===== config.mk =====
export PLATFORM = asap7
export DESIGN_NAME = floo_serial_link_pwr_seq
export DESIGN_NICKNAME = d
export VERILOG_FILES = /design/src/rtl/floo_serial_link_pwr_pkg.sv /design/src/rtl/floo_sl_delay_cnt.sv /design/src/rtl/floo_serial_link_pwr_seq.sv
export SDC_FILE = /design/constraint.sdc
export NUM_CORES = 1
export LEC_CHECK = 0
export ABC_AREA = 1
export BUFFER_PORTS_ARGS = -buffer_cell BUFx2_ASAP7_75t_R
export CAP_MARGIN = 25
export CELL_PAD_IN_SITES_DETAIL_PLACEMENT = 1
export CELL_PAD_IN_SITES_GLOBAL_PLACEMENT = 1
export CORE_MARGIN = 1
export CORE_UTILIZATION = 25
export CORNER = BC
export DETAILED_ROUTE_END_ITERATION = 7
export GPL_ROUTABILITY_DRIVEN = 0
export PLACE_DENSITY_LB_ADDON = 0.1
export RECOVER_POWER = 50
export SLEW_MARGIN = 5
export SYNTH_ARGS = -nofsm -noshare
export SYNTH_HDL_FRONTEND = slang
export SYNTH_SLANG_ARGS = --single-unit

===== constraint.sdc =====
# times in ps, capacitances in fF
create_clock -name clk_i -period 310 [get_ports clk_i]
set_input_delay 15.5 -clock clk_i [delete_from_list [all_inputs] [get_ports clk_i]]
set_output_delay 15.5 -clock clk_i [all_outputs]
set_load 3 [all_outputs]

===== src/rtl/floo_serial_link_pwr_pkg.sv =====
// Shared types and the state-to-output decode for the serial link power sequencer.
package floo_serial_link_pwr_pkg;

    typedef enum logic [2:0] {
        StOff    = 3'd0,
        StClkOn  = 3'd1,
        StRstRel = 3'd2,
        StDeiso  = 3'd3,
        StUp     = 3'd4,
        StIso    = 3'd5,
        StRstAss = 3'd6,
        StError  = 3'd7
    } pwr_state_e;

    typedef struct packed {
        logic clk_ena;
        logic rst_n;
        logic isolate;
        logic up;
        logic err;
    } pwr_out_t;

    // Pure decode of the registered state; keeps every output free of input paths.
    function automatic pwr_out_t pwr_decode(input pwr_state_e st);
        pwr_out_t o;
        o = '{clk_ena: 1'b1, rst_n: 1'b0, isolate: 1'b1, up: 1'b0, err: 1'b0};
        unique case (st)
            StOff:    o.clk_ena = 1'b0;
            StClkOn:  o.rst_n   = 1'b0;
            StRstRel: o.rst_n   = 1'b1;
            StDeiso: begin
                o.rst_n   = 1'b1;
                o.isolate = 1'b0;
            end
            StUp: begin
                o.rst_n   = 1'b1;
                o.isolate = 1'b0;
                o.up      = 1'b1;
            end
            StIso:    o.rst_n   = 1'b1;
            StRstAss: o.rst_n   = 1'b0;
            StError:  o.err     = 1'b1;
            default:  o.clk_ena = 1'b0;
        endcase
        return o;
    endfunction

endpackage


===== src/rtl/floo_sl_delay_cnt.sv =====
// Saturating cycle counter with synchronous clear and terminal-count compare.
module floo_sl_delay_cnt #(
    parameter int unsigned Width = 4
) (
    input  logic             clk,
    input  logic             rst,
    input  logic             clr,
    input  logic             en,
    input  logic [Width-1:0] tc,
    output logic             done
);

    logic [Width-1:0] cnt_q, cnt_d;

    // Clear wins over count; saturate at all-ones instead of wrapping.
    always_comb begin
        cnt_d = cnt_q;
        if (clr) begin
            cnt_d = '0;
        end else if (en && (cnt_q != '1)) begin
            cnt_d = cnt_q + 1'b1;
        end
    end

    // Counter register.
    always_ff @(posedge clk) begin
        if (rst) begin
            cnt_q <= '0;
        end else begin
            cnt_q <= cnt_d;
        end
    end

    assign done = (cnt_q == tc);

endmodule


===== src/rtl/floo_serial_link_pwr_seq.sv =====
// Power/isolation sequencer: orders clock enable, reset release and de-isolation of
// the serial link, with timed delays and handshake timeouts.
module floo_serial_link_pwr_seq
    import floo_serial_link_pwr_pkg::*;
#(
    parameter int unsigned NumChannels   = 1,
    parameter int unsigned NumDirs       = 2,
    parameter int unsigned RstCycles     = 8,
    parameter int unsigned SettleCycles  = 4,
    parameter int unsigned TimeoutCycles = 1024
) (
    input  logic                   clk_i,
    input  logic                   rst_i,
    input  logic                   link_en_i,
    input  logic [NumChannels-1:0] chan_en_i,
    input  logic                   err_clr_i,
    input  logic [NumDirs-1:0]     isolated_i,
    output logic [NumDirs-1:0]     isolate_o,
    output logic                   clk_ena_o,
    output logic [NumChannels-1:0] chan_clk_ena_o,
    output logic                   reset_no,
    output logic                   up_o,
    output logic                   err_o,
    output logic [2:0]             state_o
);

    localparam int unsigned MaxA     = (RstCycles > SettleCycles) ? RstCycles : SettleCycles;
    localparam int unsigned MaxCnt   = (MaxA > TimeoutCycles) ? MaxA : TimeoutCycles;
    localparam int unsigned CntWidth = $clog2(MaxCnt + 1);

    localparam logic [CntWidth-1:0] RstTc    = CntWidth'(RstCycles - 1);
    localparam logic [CntWidth-1:0] SettleTc = CntWidth'(SettleCycles - 1);
    localparam logic [CntWidth-1:0] ToTc     =
        (TimeoutCycles == 0) ? '0 : CntWidth'(TimeoutCycles - 1);
    localparam logic TimeoutEn = (TimeoutCycles != 0);

    pwr_state_e             state_q, state_d;
    logic [NumChannels-1:0] mask_q, mask_d;
    logic [CntWidth-1:0]    tc;
    logic                   cnt_done;
    logic                   cnt_clr;
    pwr_out_t               dec;

    // Counter restarts on every state change so each state times itself from zero.
    assign cnt_clr = (state_d != state_q);

    floo_sl_delay_cnt #(
        .Width (CntWidth)
    ) u_delay_cnt (
        .clk  (clk_i),
        .rst  (rst_i),
        .clr  (cnt_clr),
        .en   (1'b1),
        .tc   (tc),
        .done (cnt_done)
    );

    // Next-state, mask capture and per-state terminal count.
    always_comb begin
        state_d = state_q;
        mask_d  = mask_q;
        tc      = RstTc;
        unique case (state_q)
            StOff: begin
                if (link_en_i && (|chan_en_i)) begin
                    state_d = StClkOn;
                    mask_d  = chan_en_i;
                end
            end
            StClkOn: begin
                tc = RstTc;
                if (cnt_done) state_d = StRstRel;
            end
            StRstRel: begin
                tc = SettleTc;
                if (cnt_done) state_d = StDeiso;
            end
            StDeiso: begin
                tc = ToTc;
                // Handshake beats a timeout landing in the same cycle.
                if (isolated_i == '0) begin
                    state_d = StUp;
                end else if (TimeoutEn && cnt_done) begin
                    state_d = StError;
                end
            end
            StUp: begin
                if (!link_en_i) state_d = StIso;
            end
            StIso: begin
                tc = ToTc;
                if (&isolated_i) begin
                    state_d = StRstAss;
                end else if (TimeoutEn && cnt_done) begin
                    state_d = StError;
                end
            end
            StRstAss: begin
                tc = RstTc;
                if (cnt_done) state_d = StOff;
            end
            StError: begin
                if (err_clr_i) state_d = StOff;
            end
            default: state_d = StOff;
        endcase
        if ((state_d == StOff) && (state_q != StOff)) begin
            mask_d = '0;
        end
    end

    // State and channel mask registers.
    always_ff @(posedge clk_i) begin
        if (rst_i) begin
            state_q <= StOff;
            mask_q  <= '0;
        end else begin
            state_q <= state_d;
            mask_q  <= mask_d;
        end
    end

    // Outputs decoded from registered state and mask only.
    assign dec            = pwr_decode(state_q);
    assign clk_ena_o      = dec.clk_ena;
    assign reset_no       = dec.rst_n;
    assign isolate_o      = {NumDirs{dec.isolate}};
    assign up_o           = dec.up;
    assign err_o          = dec.err;
    assign chan_clk_ena_o = {NumChannels{dec.clk_ena}} & mask_q;
    assign state_o        = state_q;

endmodule


# Word-level counts from Yosys, hierarchy flattened
# Index checks and enable logic that the tools add are counted.
[word_totals] inputBits=7 out_inout_bits=10 word_cells=44 register_bits=15
[op_classes] reduce_logical=13 eq_ne=10 muxes=16 n_bitwise=1 add_sub_neg=1
[ops] operator="two-way mux 3 bit" n=9
[ops] operator="one-hot mux 3 bit (8 select lines)" n=1
[ops] operator="one-hot mux 10 bit (2 select lines)" n=1
[ops] operator="== test 3 bit, second input constant" n=4
[ops] operator="adder 11 x 1 -> 11 bit, second input constant" n=1
[ops] operator="== test 11 x 10 -> 1 bit" n=1
[ops] operator="!= test 11 bit, second input constant" n=1
[ops] operator="OR reduction 2 bit" n=4
[ops] operator="== test 3 x 2 -> 1 bit, second input constant" n=2
[ops] operator="zero test 3 bit" n=2
[ops] operator="two-way mux 1 bit" n=5
[ops] operator="AND reduction 2 bit" n=2
[ops] operator="OR reduction 4 bit" n=1
[ops] operator="== test 3 x 1 -> 1 bit, second input constant" n=1
[ops] operator="!= test 3 bit" n=1
[ops] operator="nonzero test 3 bit" n=1
[ops] operator="logical AND 1 bit" n=2
[ops] operator="zero test 2 bit" n=1
[ops] operator="bitwise AND 1 bit" n=1

# Depth between registers and ports, before layout
[depth] ltp_word=10 mapped_depth=14 ltp_nobuf=12

# Modules after synthesis
# A second synthesis with hierarchy kept.
[hier_totals] cells_unflattened=176 area_unflattened_um2=21.389
[by_module_without_submodules] mod="floo_sl_delay_cnt" seq_area_each_um2=3.208 area_per_inst_um2=13.020 instances=1 cells_per_inst=101
[by_module_without_submodules] mod="floo_serial_link_pwr_seq" seq_area_each_um2=1.166 area_per_inst_um2=8.369 instances=1 cells_per_inst=75

# Least setup slack after synthesis
# No wires, ideal clock.
[synth_timing] path_kind="register -> register" startpoint="register state_q[1] (netlist: state_o[1])" endpoint="register u_delay_cnt.cnt_q[0]" stages_incl_launch_ff=14 setup_ps=14.9 period_less_slack_ps=240.0 required_ps=295.1 arrival_time_ps=225.1 path_slack_ps=70.0 n_path_buf=2 cell_sequence="DFFHQNx1 -> BUFx12f -> INVx11 -> NOR2x2 -> OAI21x1 -> OAI21x1 -> NAND2x2 -> OAI21x1 -> NAND2x1 -> OAI21x1 -> NOR2x1 -> OAI21x1 -> BUFx12f -> NOR3x2"
[synth_via] elab_chain_cells=9 elab_cells_between_ends=23 classes_between="9 x eq/ne; 11 x mux; 3 x reduce/logical"
[synth_rtl] item="start, declared" line_no="floo_serial_link_pwr_seq.sv:37" source="pwr_state_e state_q, state_d;"
[synth_rtl] item="start signal, assigned" line_no="floo_serial_link_pwr_seq.sv:115" source="state_q <= StOff;"
[synth_rtl] item="start signal, assigned" line_no="floo_serial_link_pwr_seq.sv:118" source="state_q <= state_d;"
[synth_rtl] item="== test 3 bit or == test 3 x 2 -> 1 bit (tied branches)" line_no="floo_serial_link_pwr_seq.sv:63" source="unique case (state_q)"
[synth_rtl] item="OR reduction 2 bit (no source line)"
[synth_rtl] item="one-hot mux 10 bit (2 select lines)" line_no="floo_serial_link_pwr_seq.sv:63"
[synth_rtl] item="== test 11 x 10 -> 1 bit" line_no="floo_sl_delay_cnt.sv:34" source="assign done = (cnt_q == tc);"
[synth_rtl] item="two-way mux 3 bit" line_no="floo_serial_link_pwr_seq.sv:83, floo_serial_link_pwr_seq.sv:94"
[synth_rtl] item="two-way mux 3 bit, on equally long branches" line_no="floo_serial_link_pwr_seq.sv:92, floo_serial_link_pwr_seq.sv:81"
[synth_rtl] item="one-hot mux 3 bit (8 select lines)" line_no="floo_serial_link_pwr_seq.sv:63"
[synth_rtl] item="!= test 3 bit *" line_no="floo_serial_link_pwr_seq.sv:45" source="assign cnt_clr = (state_d != state_q);"
[synth_rtl] item="OR reduction 2 bit (no source line) *"
[synth_rtl] item="end signal, assigned" line_no="floo_sl_delay_cnt.sv:30" source="cnt_q <= cnt_d;"
[synth_rtl] item="end, declared" line_no="floo_sl_delay_cnt.sv:13" source="logic [Width-1:0] cnt_q, cnt_d;"
# Mark *: on every way between the ends. The rest lies on a longest branch, timed or not.
# A chain may end at the register's enable or synchronous reset.

# Worst setup path in the final report
[layout_timing] startpoint="register state_q[1] (netlist: state_o[1])" endpoint="register u_delay_cnt.cnt_q[10]"
# Same word-level chain as after synthesis.

==> summary by stage <==
Finish
0 antenna diodes ended up in the layout. The share of layout cells above drive strength 1 is 34.7%. The library cells used most frequently in the layout, excluding fill and tap cells, are INVx1_ASAP7_75t_R (22), BUFx2_ASAP7_75t_R (21), NOR2x1_ASAP7_75t_R (20), DFFHQNx1_ASAP7_75t_R (15), OAI21x1_ASAP7_75t_R (14).

The signed area change from the synthesized netlist to the final layout is 13.2%. The number of nets in the finished design is 184. The leading cell type in the layout, fill and taps excluded is INVx1_ASAP7_75t_R.

Floorplan
The die height is 11.1 µm. The initial core utilization is 25.6%. The area of the core is 80.8 µm². The die covers 123 µm². The total I/O pin count is 17.

Row generation in the floorplan step produced 33 rows. The die is 11.1 µm wide.

Critical path
The kind of launch point of the worst setup path is a flop. Data arrives at the worst endpoint at 304 ps. The kind of capture point of the worst setup path is a flop. The start-to-end type of the worst setup path is reg -> reg.

The slowest stage of the critical path is the DFFHQNx1_ASAP7_75t_R cell. The critical path goes through BUFx2, INVx11, NOR2x2, OAI21x1, OAI21x1, NAND2x2, NOR2x1, NOR2x2, INVx2, NAND2x2, NAND3x1, NAND2x2, BUFx6f, NOR3x1. STA puts the critical path data required time at 333 ps. Of all nets on the critical path, the largest fanout is 11.

For this run, the slowest stage of the critical path takes 38 ps. The most numerous cell on the critical path is NAND2x2_ASAP7_75t_R.

Route
The first routing iteration left 10 violations. The M4 routed wirelength is 16 µm. The total routed wirelength is 374 µm. The detail route stage leaves a number of antenna-violating nets equal to 0. After detailed routing, the average wire length per cell comes to 1.55 µm. The number of vias after detailed routing is 1,262. The routed length on M3 is 199 µm. The post-route M2 wirelength is 148 µm. In the routed layout, each cell is associated on average with a via count of 5.21. The total DRC errors in the routed layout is 0. For this run, the detailed router's first-pass iteration total came to 2.

Outcome
The flow ran to the end, and the final reports show no timing, DRC or antenna violations.

Timing
The final number of hold-violating endpoints is 0. Setup repair after global routing left no endpoint under its margin. Based on the critical path, the design can be clocked at up to 3.56 GHz. The worst path in the final design needs a cycle of 281 ps, including I/O delays and setup. The number of setup violations in the final report is 0. The worst slew slack as a fraction of its limit is 77.2%. The final clock skew is 2.82 ps. The sum of negative setup slack is 0 ps. The number of slew-limit violations in the final report is 0.

The measured slew at the worst slew-check pin is 73.0 ps. The final critical path takes up 90.7% of the cycle.

Place
In this run the tool buffered the top-level ports with 16 buffer cells. The wire-length estimate of the detail-placed layout is 312 µm.

Synth
The synthesized flop and latch total is 15. The number of synthesis warnings is 1. In this run, distinct cell masters in the synthesized netlist total 27.

The number of nets handed over by synthesis was 166. The share of the synthesized area in the top cell type is 21.1%. The adder and majority cell fraction of the synthesized area is 0%.

Summing the sequential cell areas from Yosys gives 21.1% of the chip area. The total standard cell area after synthesis is 20.7 µm². The cell count after synthesis is 159. The biggest area consumer among synthesized cells is DFFHQNx1_ASAP7_75t_R. The average footprint of a synthesized cell is 0.130 µm². The fraction of the mapped netlist area in compound gates is 18.6%. The xor/xnor share of the synthesized area is 3.10%. After synthesis, the largest family of logic cells by area is simple AND/OR/NAND/NOR gates. After synthesis, the cell types taking the most area are DFFHQNx1_ASAP7_75t_R (21%), NOR3x2_ASAP7_75t_R (14%), NOR2x1_ASAP7_75t_R (8.4%).

The basic-gate share of the synthesized area counting and, or, nand and nor cells is 44.3%.

Min path
The min-delay analysis places its worst path in the category in -> reg.

Global route
The maximum number of pins on one net before global-route repair is 12. The first global-routing pass estimated 610 µm of wire. Global routing consumed, over all layers together, 3.90% of the routing resources. The number of global-route vias before repair is 1,317. Summed over all layers, the global routing overflow is 0.

Pwr
VDD sags by at most 1.41 mV. The design draws 165 µW. The areal power density over the cells is 7020 nW/µm². The leakage power of the design is 14.1 nW.

Clock network
TritonCTS built the clock tree. Clock-pin slew was measured on the worst setup and hold paths at 22 ps. The tree is rooted in a BUFx2_ASAP7_75t_R. The total clock buffers created by CTS is 3. The clock network latency to the later pin of the worst-skew pair is 33 ps. CTS saw 15 sinks. The hold buffer count at CTS is 0. In this run the deepest clock path goes through 2 buffers. The number of setup buffers added after CTS is 0. The number of levels in the clock H-tree is 1. Gates resized during post-CTS repair numbered 0.

Flow run
Across the run, the number of max-cap violations was 0.
[stage by stage]
stage / hold slack, ps / setup slack [ps] / area [µm²] / utilization [%] / std cells
finish: 3.19 / 28.9 / 23.5 / 29.0 / 242
global route: 3.35 / 15.9 / 23.5 / 29.0 / 242
CTS: 0.108 / 34.1 / 23.5 / 29.0 / 241
detailed placement: 37.7 / 31.3 / 23.0 / 28.5 / 237
global placement: 38.4 / 32.2 / 23.0 / 28.5 / 237
floorplan: 23.0 / 70.0 / 20.7 / - / 159
[per-layer routing]
layer,GRT usage (%),share of wire (%)
M5,0.512,2.7
M6,0,0
M3,8.81,53
M7,0,0
M2,8.04,40
M4,1.28,4.3
[synth_stat cells, drive strengths merged]
library cell   n
AND2           4
AND3          10
AO21           5
AOI21         10
BUF            8
DFFHQN        15
INV           26
NAND2         12
NAND3          3
NOR2          22
NOR3          14
OA21           6
OAI21         14
OR2            2
OR4            4
XOR2           4
[registers in the layout, indices dropped and copies added, names as in the netlist]
signal / cells
u_delay_cnt.cnt_q: 11
state_o: 3
mask_q: 1
[where the power goes]
part | switching [mW] | internal [mW]
clock network | 0.0265 | 0.0348
logic | 0.0157 | 0.0105
registers | 0.00240 | 0.0746
total | 0.0447 | 0.120
[layout make-up]
cell class	count	area, µm²
fillers	434	57.4
multi-input cells	110	13.6
flip-flops and latches	15	4.37
well taps	66	1.92
repair buffers	21	1.69
inverters	26	1.40
clock buffers	4	0.452
[worst paths after layout]
kind	start	end	slack, ps	depth (start not counted)
hold / removal	link_en_i	mask_q	3	3
setup / recovery	state_o[1]	u_delay_cnt.cnt_q[10]	29	14
setup reg to reg	state_o[1]	u_delay_cnt.cnt_q[10]	29	14
hold reg to reg	mask_q	mask_q	38	1
[worst max-delay path: cells and delay by family (launching register included)]
kind,cells,cell delay [ps]
flip-flops,1,38
AO/OA/AOI/OAI,2,37
buffers and inverters,4,76
AND/OR/NAND/NOR,8,100
[logic make-up after synthesis]
family,after synthesis
XOR/XNOR,4
buffers and inverters,34
AO/OA/AOI/OAI,35
flip-flops,15
AND/OR/NAND/NOR,71
(Power assumes the default switching activity.)
